--- config.mk ---
export PLATFORM = asap7
export DESIGN_NAME = envelope_scheduler
export DESIGN_NICKNAME = d
export VERILOG_FILES = /design/src/rtl/envelope_scheduler.sv
export SDC_FILE = /design/constraint.sdc
export NUM_CORES = 1
export LEC_CHECK = 0
export ABC_AREA = 1
export BUFFER_PORTS_ARGS = -buffer_cell BUFx2_ASAP7_75t_R
export CORE_MARGIN = 1.5
export CORE_UTILIZATION = 60
export CORNER = TC
export CTS_CLUSTER_DIAMETER = 20
export DETAILED_ROUTE_END_ITERATION = 10
export GPL_TIMING_DRIVEN = 0
export HOLD_SLACK_MARGIN = 6.0
export PLACE_DENSITY_LB_ADDON = 0.08
export REMOVE_ABC_BUFFERS = 1
export SYNTH_ARGS = -nofsm -noshare
export SYNTH_HDL_FRONTEND = slang
export SYNTH_SLANG_ARGS = --single-unit
export TNS_END_PERCENT = 10
--- constraint.sdc ---
# times in ps, capacitances in fF
create_clock -name clk -period 416 [get_ports clk]
set_clock_uncertainty 15 [all_clocks]
set_input_delay 20.8 -clock clk [delete_from_list [all_inputs] [get_ports clk]]
set_output_delay 20.8 -clock clk [all_outputs]
set_load 0.5 [all_outputs]
--- src/rtl/envelope_scheduler.sv ---
// Envelope scheduler: owns the tone-generator register write port and merges host
// writes with per-channel envelope level updates under round-robin arbitration.
module envelope_scheduler #(
    parameter int         TICK_DIV = 1024,
    parameter logic [3:0] PEAK     = 4'd15
) (
    input  logic       clk,
    input  logic       rst_n,
    input  logic       host_req,
    input  logic [2:0] host_addr,
    input  logic [4:0] host_data,
    output logic       host_ack,
    input  logic       trig_a,
    input  logic       trig_b,
    output logic       write_strobe,
    output logic [2:0] address,
    output logic [4:0] data,
    output logic [3:0] env_level_a,
    output logic [3:0] env_level_b
);
    typedef enum logic [1:0] {SrcH = 2'd0, SrcA = 2'd1, SrcB = 2'd2} srcT;

    typedef struct packed {
        logic [3:0] lvl;
        logic       pnd;
    } chanT;

    localparam logic [15:0] TICK_LAST = 16'(TICK_DIV - 1);
    localparam logic [2:0]  ADDR_A    = 3'd2;
    localparam logic [2:0]  ADDR_B    = 3'd3;
    localparam logic [2:0]  ADDR_EN   = 3'd6;

    logic [15:0] prescaleCnt;
    logic        tick;
    logic [1:0]  envEn;
    chanT        chA, chB;
    srcT         lastGrant;
    logic        hostEligible;
    logic [2:0]  reqVec, grantVec;

    function automatic logic [3:0] decLevel(input logic [3:0] lvl);
        return (lvl == 4'd0) ? 4'd0 : lvl - 4'd1;
    endfunction

    // One-hot grant {B, A, H}; search begins at the source after the last grant.
    function automatic logic [2:0] rrPick(input srcT last, input logic [2:0] req);
        logic [2:0] g;
        case (last)
            SrcH:    g = req[1] ? 3'b010 : req[2] ? 3'b100 : req[0] ? 3'b001 : 3'b000;
            SrcA:    g = req[2] ? 3'b100 : req[0] ? 3'b001 : req[1] ? 3'b010 : 3'b000;
            default: g = req[0] ? 3'b001 : req[1] ? 3'b010 : req[2] ? 3'b100 : 3'b000;
        endcase
        return g;
    endfunction

    // Per-channel priority: trigger, then host level load, then tick decay.
    // A same-cycle set of pending always beats the clear from its own grant.
    function automatic chanT chanNext(
        input chanT       cur,
        input logic       trig,
        input logic       en,
        input logic       hostLoad,
        input logic [3:0] hostLvl,
        input logic       tk,
        input logic       granted
    );
        chanT n;
        n = cur;
        if (trig && en) begin
            n.lvl = PEAK;
            n.pnd = 1'b1;
        end else if (hostLoad) begin
            n.lvl = hostLvl;
            n.pnd = 1'b0;
        end else if (tk && en && cur.lvl != 4'd0) begin
            n.lvl = decLevel(cur.lvl);
            n.pnd = 1'b1;
        end else if (granted) begin
            n.pnd = 1'b0;
        end
        return n;
    endfunction

    assign tick         = (prescaleCnt == TICK_LAST);
    // The ack cycle masks a still-held request so one host write is granted once.
    assign hostEligible = host_req && !host_ack;
    assign reqVec       = {chB.pnd, chA.pnd, hostEligible};
    assign grantVec     = rrPick(lastGrant, reqVec);
    assign env_level_a  = chA.lvl;
    assign env_level_b  = chB.lvl;

    // Grant stage: decision above, registered write port and channel state below.
    always_ff @(posedge clk) begin
        if (!rst_n) begin
            prescaleCnt  <= '0;
            envEn        <= '0;
            lastGrant    <= SrcB;
            host_ack     <= 1'b0;
            write_strobe <= 1'b0;
            address      <= '0;
            data         <= '0;
            chA          <= '0;
            chB          <= '0;
        end else begin
            prescaleCnt  <= tick ? '0 : prescaleCnt + 16'd1;
            host_ack     <= grantVec[0];
            write_strobe <= 1'b0;
            chA <= chanNext(chA, trig_a, envEn[0], grantVec[0] && host_addr == ADDR_A,
                            host_data[3:0], tick, grantVec[1]);
            chB <= chanNext(chB, trig_b, envEn[1], grantVec[0] && host_addr == ADDR_B,
                            host_data[3:0], tick, grantVec[2]);
            if (grantVec[0]) begin
                lastGrant <= SrcH;
                if (host_addr <= 3'd5) begin
                    write_strobe <= 1'b1;
                    address      <= host_addr;
                    data         <= host_data;
                end else if (host_addr == ADDR_EN) begin
                    envEn <= host_data[1:0];
                end
            end else if (grantVec[1]) begin
                lastGrant    <= SrcA;
                write_strobe <= 1'b1;
                address      <= ADDR_A;
                data         <= {1'b0, chA.lvl};
            end else if (grantVec[2]) begin
                lastGrant    <= SrcB;
                write_strobe <= 1'b1;
                address      <= ADDR_B;
                data         <= {1'b0, chB.lvl};
            end
        end
    end
endmodule

==> impl_metrics.ini, run 1 <==
[run_status]
status = finished, final reports clean

[worst_hold_path]
worstHoldStart = host_req
min_to = lastGrant[0]$_SDFFE_PP0P_
hp-class = in2reg
min_path_cells = 5

[power]
p_int_w = 0.000177
power_frac_seq = 0.483
ir_drop_mv = 1.82
cellLeakagePower_nw = 38.9
sw_frac_of_total = 0.300
switching_power_w = 0.0000757
pwr-share-comb = 0.193
pwr_density_cell_nw_per_um2 = 5660
clockPowerShare = 0.324

[clock_network]
cts-resized-gates = 0
ctsHoldBuffers = 26
clk-insertion-delay-late_ps = 56
cts_tree = built
clk_path_buf_depth = 2
post_cts.repair.setup_buffers = 0
cts.sinks = 40
htreeDepth = 2
cts_root_buf = BUFx2
cts_made_buffers = 5
path_clk_slew_ps = 41

[synth]
synth_top_area_share = 0.297
synth_seq_cells = 40
synth_area_leader_cell = DFFHQNx1
syn_area_per_cell_sq_um = 0.118
synth_cell_type_count = 29
yosysSeqAreaShare = 0.297
yosys-top-cells-area = DFFHQNx1 30%, NOR2x1 11%, NAND2x1 8.5%
async_flop_share = 0
yosysWarnings = 1
netlist_area_sq_um = 39.3
synth_flop_cell = DFFHQNx1
synth_cells = 334

[floorplanning]
placement_rows = 29
core_area_sq_um = 63.0
start_util = 0.624
die_h_um = 11.1
dieArea_sq_um = 123
pin_count = 31
fp.dieW_um = 11.1

[sta]
setup_viol = 0
max_slew_margin = 0.557
worst_hold_slack_ps = 7.35
drv_slew = 0
tns_ps = 0
post-route-period-util = 0.921
rsz0062_at_grt = false
tightestPinTransition_ps = 142
maxClockFrequency_mhz = 2610
fin_crit_ps = 383
hold_violations = 0

[routing]
ant_nets = 0
vias_per_cell = 6.14
wire_per_inst_um = 1.53
via_count = 2694
drt_wl_total_um = 671
m4_length_um = 50
dr.pass1.iters = 2
drc = 0
wl_m2_um = 290
drt_iter0_markers = 74
m3_length_um = 314

[cells_and_area]
area.growth.synth_to_final_pct = 13.5
drive_above_1_share = 0.262
stdcell_count = 439
antenna_cells = 0
nets = 393

[setup_path]
start_kind = register
cp_data_arrival_time_ps = 413
r2r_slack_ps = 33
critPathKind = reg2reg
reg2reg_from = lastGrant[1]$_SDFFE_PN1P_
reg2reg_depth = 10
path_max_fanout = 11
cp-end-kind = register
rr_endpoint = env_level_b[1]$_SDFFE_PN0P_
cp.required_ps = 446

[placement]
placed_cells_incl_taps = 405
hpwl_um = 507
place.gp.congestion = 0.534
io_buffers = 30

[grt]
grt_start_max_net_pins = 19
grt_pass1_wl_um = 1130
track_usage = 0.0699
gr-total-overflow = 0
grt_pass1_vias = 2504

[run]
cap_violations = 0
==> per-stage QoR <==
| stage | worst slack [ps] | area (sq um) | util | power [W] |
|---|---|---|---|---|
| after floorplan | 67.4 | 37.9 | - | 0.000161 |
| after detailed placement | 37.1 | 41.8 | 0.663 | 0.000173 |
| final | 33.0 | 44.7 | 0.709 | 0.000253 |
| after global routing | 16.3 | 44.7 | 0.709 | 0.000260 |
| after CTS | 33.7 | 44.7 | 0.709 | 0.000254 |
| after global placement | 39.5 | 41.8 | 0.663 | 0.000172 |
==> cells by family after synthesis <==
logic type      Yosys count  share of synthesized area
xor+xnor                  2                    0.00815
compound gates           75                      0.219
simple gates            149                      0.378
buf+inv                  68                     0.0982
flops                    40                      0.297
==> flip-flops by register name (all words and copies together), names as in the netlist <==
name	cells
host_ack	1
prescaleCnt	16
data	5
chA	1
envEn	2
chB	1
env_level_b	4
address	3
env_level_a	4
lastGrant	2
write_strobe	1
==> power by group through the flow <==
stage / registers (W) / logic, W / clock network, W
finish: 0.000122 / 0.0000488 / 0.0000818
floorplan: 0.000127 / 0.0000342 / 0
detailed placement: 0.000128 / 0.0000452 / 0
global placement: 0.000127 / 0.0000450 / 0
global route: 0.000123 / 0.0000513 / 0.0000858
CTS: 0.000122 / 0.0000490 / 0.0000825
==> synthesized netlist by cell type (all sizes together), types with 2 or more instances <==
cell	count
OR3	5
AO21	14
AOI22	2
NAND3	13
AND3	15
NAND2	43
AOI21	23
NOR2	57
OA21	4
INV	51
AND2	10
AOI211	4
BUF	17
OR4	4
DFFHQN	40
OAI21	27
==> how the worst max path moves through the flow <==
stage,start,end,slack [ps]
after floorplan,lastGrant[1]$_SDFFE_PN1P_,env_level_b[1]$_SDFFE_PN0P_,67
after global placement,lastGrant[1]$_SDFFE_PN1P_,env_level_b[1]$_SDFFE_PN0P_,39
after global routing,lastGrant[1]$_SDFFE_PN1P_,env_level_b[1]$_SDFFE_PN0P_,16
after detailed placement,lastGrant[1]$_SDFFE_PN1P_,env_level_b[1]$_SDFFE_PN0P_,37
after CTS,lastGrant[1]$_SDFFE_PN1P_,env_level_b[1]$_SDFFE_PN0P_,34
final,lastGrant[1]$_SDFFE_PN1P_,env_level_b[1]$_SDFFE_PN0P_,33
==> routing by layer <==
layer,global-route usage,vias up,part of all wire
M1,-,1148,-
M2,0.167,1430,0.43
M3,0.133,99,0.47
M4,0.0202,17,0.075
M5,0.0186,0,0.024
M6,0,0,0
M7,0,-,0
==> worst max-delay path: stages (launching register included) <==
cell	delay [ps]
DFFHQNx1	100
INVx4	16
NOR2x1	19
NOR2x1	21
NAND2x1	66
NOR2x1	53
INVx2	23
NAND2x1	12
NAND2x1	16
NOR2x1	17
NOR2x2	11
==> layout make-up <==
| type | count | area [sq um] |
|---|---|---|
| well taps | 58 | 1.69 |
| flip-flops and latches | 40 | 11.7 |
| multi-input cells | 226 | 23.8 |
| repair buffers | 56 | 4.08 |
| clock buffers | 6 | 0.802 |
| fillers | 375 | 18.3 |
| inverters | 51 | 2.42 |
| clock inverters | 2 | 0.190 |
==> cell usage in the layout (no fill, tap or decap), drive strengths merged <==
master  count
OR2         1
AOI211      4
NAND3      13
BUF        62
AOI21      23
NAND2      43
OAI22       1
OR3         5
OA21        4
DFFHQN     40
AND3       15
AOI22       2
INV        53
NOR3        1
XOR2        1
OR4         4
AO21       14
NOR2       57
OAI21      27
AND2       10
XNOR2       1
Note: power is estimated with default switching activity, not from simulation.
==> inputs of run 2 (changes only) <==
- PLACE_DENSITY: default -> 0.83
- PLACE_DENSITY_LB_ADDON: 0.08 -> default
==> run 2 against run 1 <==
Sequential share of layout area grew 0.42 points; core utilization shrank 1.1 points; power shrank 9.2%; largest cell class unchanged; register-to-register slack gained 2 ps; sequential power is essentially flat; sequential cell count is the same; global-route usage is essentially flat; worst hold slack lost 0.44 ps; count of clock-buffer cells in the layout is the same; combinational power shrank 1%.
==> impl_metrics.ini, run 2 (synthesis results as in run 1) <==
[run_status]
status = finished, final reports clean

[sta]
max_slew_margin = 0.559
fin_crit_ps = 381
tns_ps = 0
hold_violations = 0
tightestPinTransition_ps = 141
post-route-period-util = 0.916
drv_slew = 0
layout_setup_ws_ps = 35.0
worst_hold_slack_ps = 6.91
maxClockFrequency_mhz = 2620
rsz0062_at_grt = false
setup_viol = 0

[power]
cellLeakagePower_nw = 37.8
clockPowerShare = 0.258
power_frac_seq = 0.533
pwr_density_cell_nw_per_um2 = 5220
switching_power_w = 0.0000726
ir_drop_mv = 1.70
p_int_w = 0.000157
pwr-share-comb = 0.209
sw_frac_of_total = 0.316

[placement]
io_buffers = 30
hpwl_um = 518
place.gp.congestion = 0.525
pre_cts_ws_ps = 39.7

[routing]
drt_wl_total_um = 660
via_count = 2691
wire_per_inst_um = 1.52
drt_iter0_markers = 43
drc = 0
ant_nets = 0
vias_per_cell = 6.20
dr.pass1.iters = 3

[clock_network]
cts.sinks = 40
cts_tree = built
clk_path_buf_depth = 2
cts-resized-gates = 0
cts_made_buffers = 5
ctsHoldBuffers = 20
cts_root_buf = BUFx2
path_clk_slew_ps = 37
clk-insertion-delay-late_ps = 57
post_cts.repair.setup_buffers = 0
htreeDepth = 2

[floorplanning]
start_util = 0.624
placement_rows = 29
fp.dieW_um = 11.1
die_h_um = 11.1
pin_count = 31
core_area_sq_um = 63.0
dieArea_sq_um = 123

[grt]
track_usage = 0.0694
gr-total-overflow = 0
grt_start_max_net_pins = 19
grt_pass1_wl_um = 1130
grt_pass1_vias = 2573

[cells_and_area]
area.growth.synth_to_final_pct = 11.7
ff_latch_area_sq_um = 11.7
antenna_cells = 0
fin_util = 0.698
mostFrequentLayoutCells = 56 x BUFx2, 51 x NOR2x1, 44 x INVx1
drive_above_1_share = 0.253
final_common_cell = BUFx2
largest_reg_flops = 16
fillers = 363
multi_input_area_sq_um = 23.8
reg.largest.list = prescaleCnt (16), data (5)
regMostFlops = prescaleCnt
nets = 388

[setup_path]
crit_path_frequent_cell = NOR2x1
start_kind = register
crit_chain = INVx4, NOR2x1, NOR2x1, NAND2x1, NOR2x1, INVx2, NAND2x1, NAND2x1, NOR2x1, NOR2x2
max_stage_delay_ps = 98
path_max_fanout = 11
r2r_slack_ps = 35
critPathKind = reg2reg
cp_data_arrival_time_ps = 409
cp.required_ps = 445
crit_slowest_cell = DFFHQNx1
cp-end-kind = register

[worst_hold_path]
hp-class = in2reg

[run]
cap_violations = 0
==> run 2: per-stage QoR <==
stage          total power, W  instances  cell area, sq um
2_1_floorplan        0.000161        317              37.9
3_3_place_gp         0.000173        405              41.8
3_5_place_dp         0.000173        405              41.8
4_1_cts              0.000230        433              43.9
5_1_grt              0.000237        434              44.0
6_report             0.000230        434              44.0
==> run 2: power groups by stage <==
stage	sequential, W	clock, W	combinational [W]
floorplan	0.000127	0	0.0000342
global placement	0.000127	0	0.0000451
detailed placement	0.000128	0	0.0000454
CTS	0.000122	0.0000599	0.0000482
global route	0.000123	0.0000634	0.0000507
finish	0.000122	0.0000592	0.0000481
==> run 2: final timing paths <==
kind                                           startpoint                          end  cells after the start
worst max-delay path            lastGrant[1]$_SDFFE_PN1P_  env_level_b[1]$_SDFFE_PN0P_                     10
worst min-delay path                             host_req    lastGrant[0]$_SDFFE_PP0P_                      5
worst max register to register  lastGrant[1]$_SDFFE_PN1P_  env_level_b[1]$_SDFFE_PN0P_                     10
worst min register to register  prescaleCnt[0]$_SDFF_PP0_    prescaleCnt[0]$_SDFF_PP0_                      1
==> run 2: layout make-up <==
type,count,share of cell area
well taps,58,0.0385
clock buffers,6,0.0109
multi-input cells,226,0.542
clock inverters,2,0.00398
repair buffers,51,0.0846
inverters,51,0.0551
flip-flops and latches,40,0.265
==> run 2: critical path: cells and delay by family, from the launching register on <==
family	cells	cell delay, ps
buffers and inverters	2	38
and+or+nand+nor	8	213
DFF	1	98
==> run 2: metal layers <==
layer | up-vias | part of all wire | wire length, um | GRT usage
M7 | - | 0 | 0 | 0
M1 | 1138 | - | - | -
M3 | 129 | 0.48 | 318 | 0.137
M6 | 0 | 0 | 0 | 0
M5 | 0 | 0.035 | 23 | 0.0253
M4 | 23 | 0.073 | 48 | 0.0180
M2 | 1401 | 0.41 | 269 | 0.157
==> inputs of run 3 (changes only) <==
- REMOVE_ABC_BUFFERS: 1 -> default
==> run 3 against run 2 <==
Sequential power barely moved; worst hold slack better by 0.068 ps; critical endpoint is now env_level_a[2]$_SDFFE_PN0P_; highest routed layer unchanged; critical path type unchanged; count of clock-buffer cells in the layout did not move.
==> impl_metrics.ini, run 3 (synthesis results as in run 1) <==
[setup_path]
start_kind = register
crit_path_frequent_cell = NOR2x1
rr_endpoint = env_level_a[2]$_SDFFE_PN0P_
crit_chain = NOR2x1, NAND2x2, NOR2x1, NAND2x2, OAI21x1, INVx3, NOR2x1, NOR2x1, BUFx2
crit_buf_inv = 2
critPathTopFamily = simple AND/OR/NAND/NOR gates
crit_slowest_cell = DFFHQNx1
cp.required_ps = 446
cp_data_arrival_time_ps = 350
r2r_slack_ps = 97
cp-end-kind = register
reg2reg_depth = 9
critPathKind = reg2reg
reg2reg_from = prescaleCnt[2]$_SDFF_PP0_
path_max_fanout = 6
max_stage_delay_ps = 73

[power]
sw_frac_of_total = 0.320
p_int_w = 0.000159
power_frac_seq = 0.518
pwr_density_cell_nw_per_um2 = 5160
clockPowerShare = 0.257
cellLeakagePower_nw = 40.0
switching_power_w = 0.0000749
ir_drop_mv = 1.78
pwr-share-comb = 0.225

[clock_network]
path_clk_slew_ps = 41
cts_root_buf = BUFx2
clk-insertion-delay-late_ps = 56
cts.sinks = 40
htreeDepth = 2
cts_tree = built
clk_path_buf_depth = 2
cts_made_buffers = 5
post_cts.repair.setup_buffers = 0

[cells_and_area]
reg.largest.list = prescaleCnt (16), data (5)
fin_util = 0.721
ff_latch_area_sq_um = 11.7
drive_above_1_share = 0.285
post-route-cell-area_sq_um = 45.4
largest_reg_flops = 16
mostFrequentLayoutCells = 67 x BUFx2, 51 x NOR2x1, 44 x INVx1
final_common_cell = BUFx2
antenna_cells = 0
multi_input_area_sq_um = 23.8
nets = 405
area.growth.synth_to_final_pct = 15.4
regMostFlops = prescaleCnt
fillers = 346

[sta]
worst_hold_slack_ps = 6.98
setup_viol = 0
fin_crit_ps = 319
tns_ps = 0
max_slew_margin = 0.642
rsz0062_at_grt = false
maxClockFrequency_mhz = 3130
post-route-period-util = 0.768
tightestPinTransition_ps = 115
drv_slew = 0
hold_violations = 0
layout_setup_ws_ps = 96.6

[routing]
drc = 0
drt_iter0_markers = 81
drt_wl_total_um = 718
via_count = 2799
topRoutingLayerUsed = M5
ant_nets = 0
m4_length_um = 63
wl_m2_um = 279
vias_per_cell = 6.21
dr.pass1.iters = 4
wire_per_inst_um = 1.59
m3_length_um = 350

[floorplanning]
core_area_sq_um = 63.0
die_h_um = 11.1
start_util = 0.624
placement_rows = 29
pin_count = 31
dieArea_sq_um = 123
fp.dieW_um = 11.1

[run]
cap_violations = 0

[grt]
grt_start_max_net_pins = 14
grt_pass1_wl_um = 1210
gr-total-overflow = 0
track_usage = 0.0742
grt_pass1_vias = 2729

[worst_hold_path]
min_to = env_level_a[0]$_SDFFE_PN0P_
worstHoldStart = host_data[0]
hp-class = in2reg
min_path_cells = 6

[placement]
placed_area_sq_um = 43.1
pre_cts_ws_ps = 109
place.gp.congestion = 0.562
hpwl_um = 544
io_buffers = 29

[synth]
synth.net_count = 347

[run_status]
status = finished, final reports clean
-- run 3: power by group through the flow --
stage | sequential, W | clock (W) | combinational (W)
2_1_floorplan | 0.000126 | 0 | 0.0000389
3_3_place_gp | 0.000127 | 0 | 0.0000488
3_5_place_dp | 0.000127 | 0 | 0.0000492
4_1_cts | 0.000121 | 0.0000609 | 0.0000528
5_1_grt | 0.000122 | 0.0000636 | 0.0000553
6_report | 0.000121 | 0.0000604 | 0.0000526
-- run 3: worst register-to-register path: stages (launching register included) --
cell and delay (ps):
DFFHQNx1 73, NOR2x1 26, NAND2x2 24, NOR2x1 32
NAND2x2 37, OAI21x1 36, INVx3 21, NOR2x1 16
NOR2x1 11, BUFx2 18
-- run 3: cell type report --
type | count | area share
Multi-Input combinational cell | 226 | 0.524
Sequential cell | 40 | 0.257
Timing Repair Buffer | 51 | 0.0819
Inverter | 51 | 0.0533
Tap cell | 58 | 0.0373
Buffer | 17 | 0.0318
Clock buffer | 6 | 0.0106
Clock inverter | 2 | 0.00385
-- run 3: how the worst max path moves through the flow --
stage                     cells past startpoint                     endpoint  slack [ps]                       from
after floorplan                               9  env_level_b[0]$_SDFFE_PN0P_         129        chB[0]$_SDFFE_PN0P_
after global placement                        9  env_level_b[1]$_SDFFE_PN0P_         113        chB[0]$_SDFFE_PN0P_
after detailed placement                      9  env_level_b[0]$_SDFFE_PN0P_         109        chB[0]$_SDFFE_PN0P_
after CTS                                     9  env_level_a[2]$_SDFFE_PN0P_          99  prescaleCnt[2]$_SDFF_PP0_
after global routing                          9  env_level_a[2]$_SDFFE_PN0P_          83  prescaleCnt[0]$_SDFF_PP0_
final                                         9  env_level_a[2]$_SDFFE_PN0P_          97  prescaleCnt[2]$_SDFF_PP0_
-- run 3: timing repair --
item,in CTS,in global routing
hold buffers,22,0
gates resized for setup,0,0
hold endpoints to repair,25,0
-- run 3: through the flow --
step	instances	total power (W)
after floorplan	334	0.000165
after global placement	421	0.000175
after detailed placement	421	0.000176
after CTS	451	0.000235
after global routing	451	0.000241
final	451	0.000234
-- run 3: routing by layer --
layer / vias to the layer above / GRT usage
M1: 1172 / -
M2: 1464 / 0.165
M3: 142 / 0.149
M4: 21 / 0.0219
M5: 0 / 0.0226
M6: 0 / 0
M7: - / 0
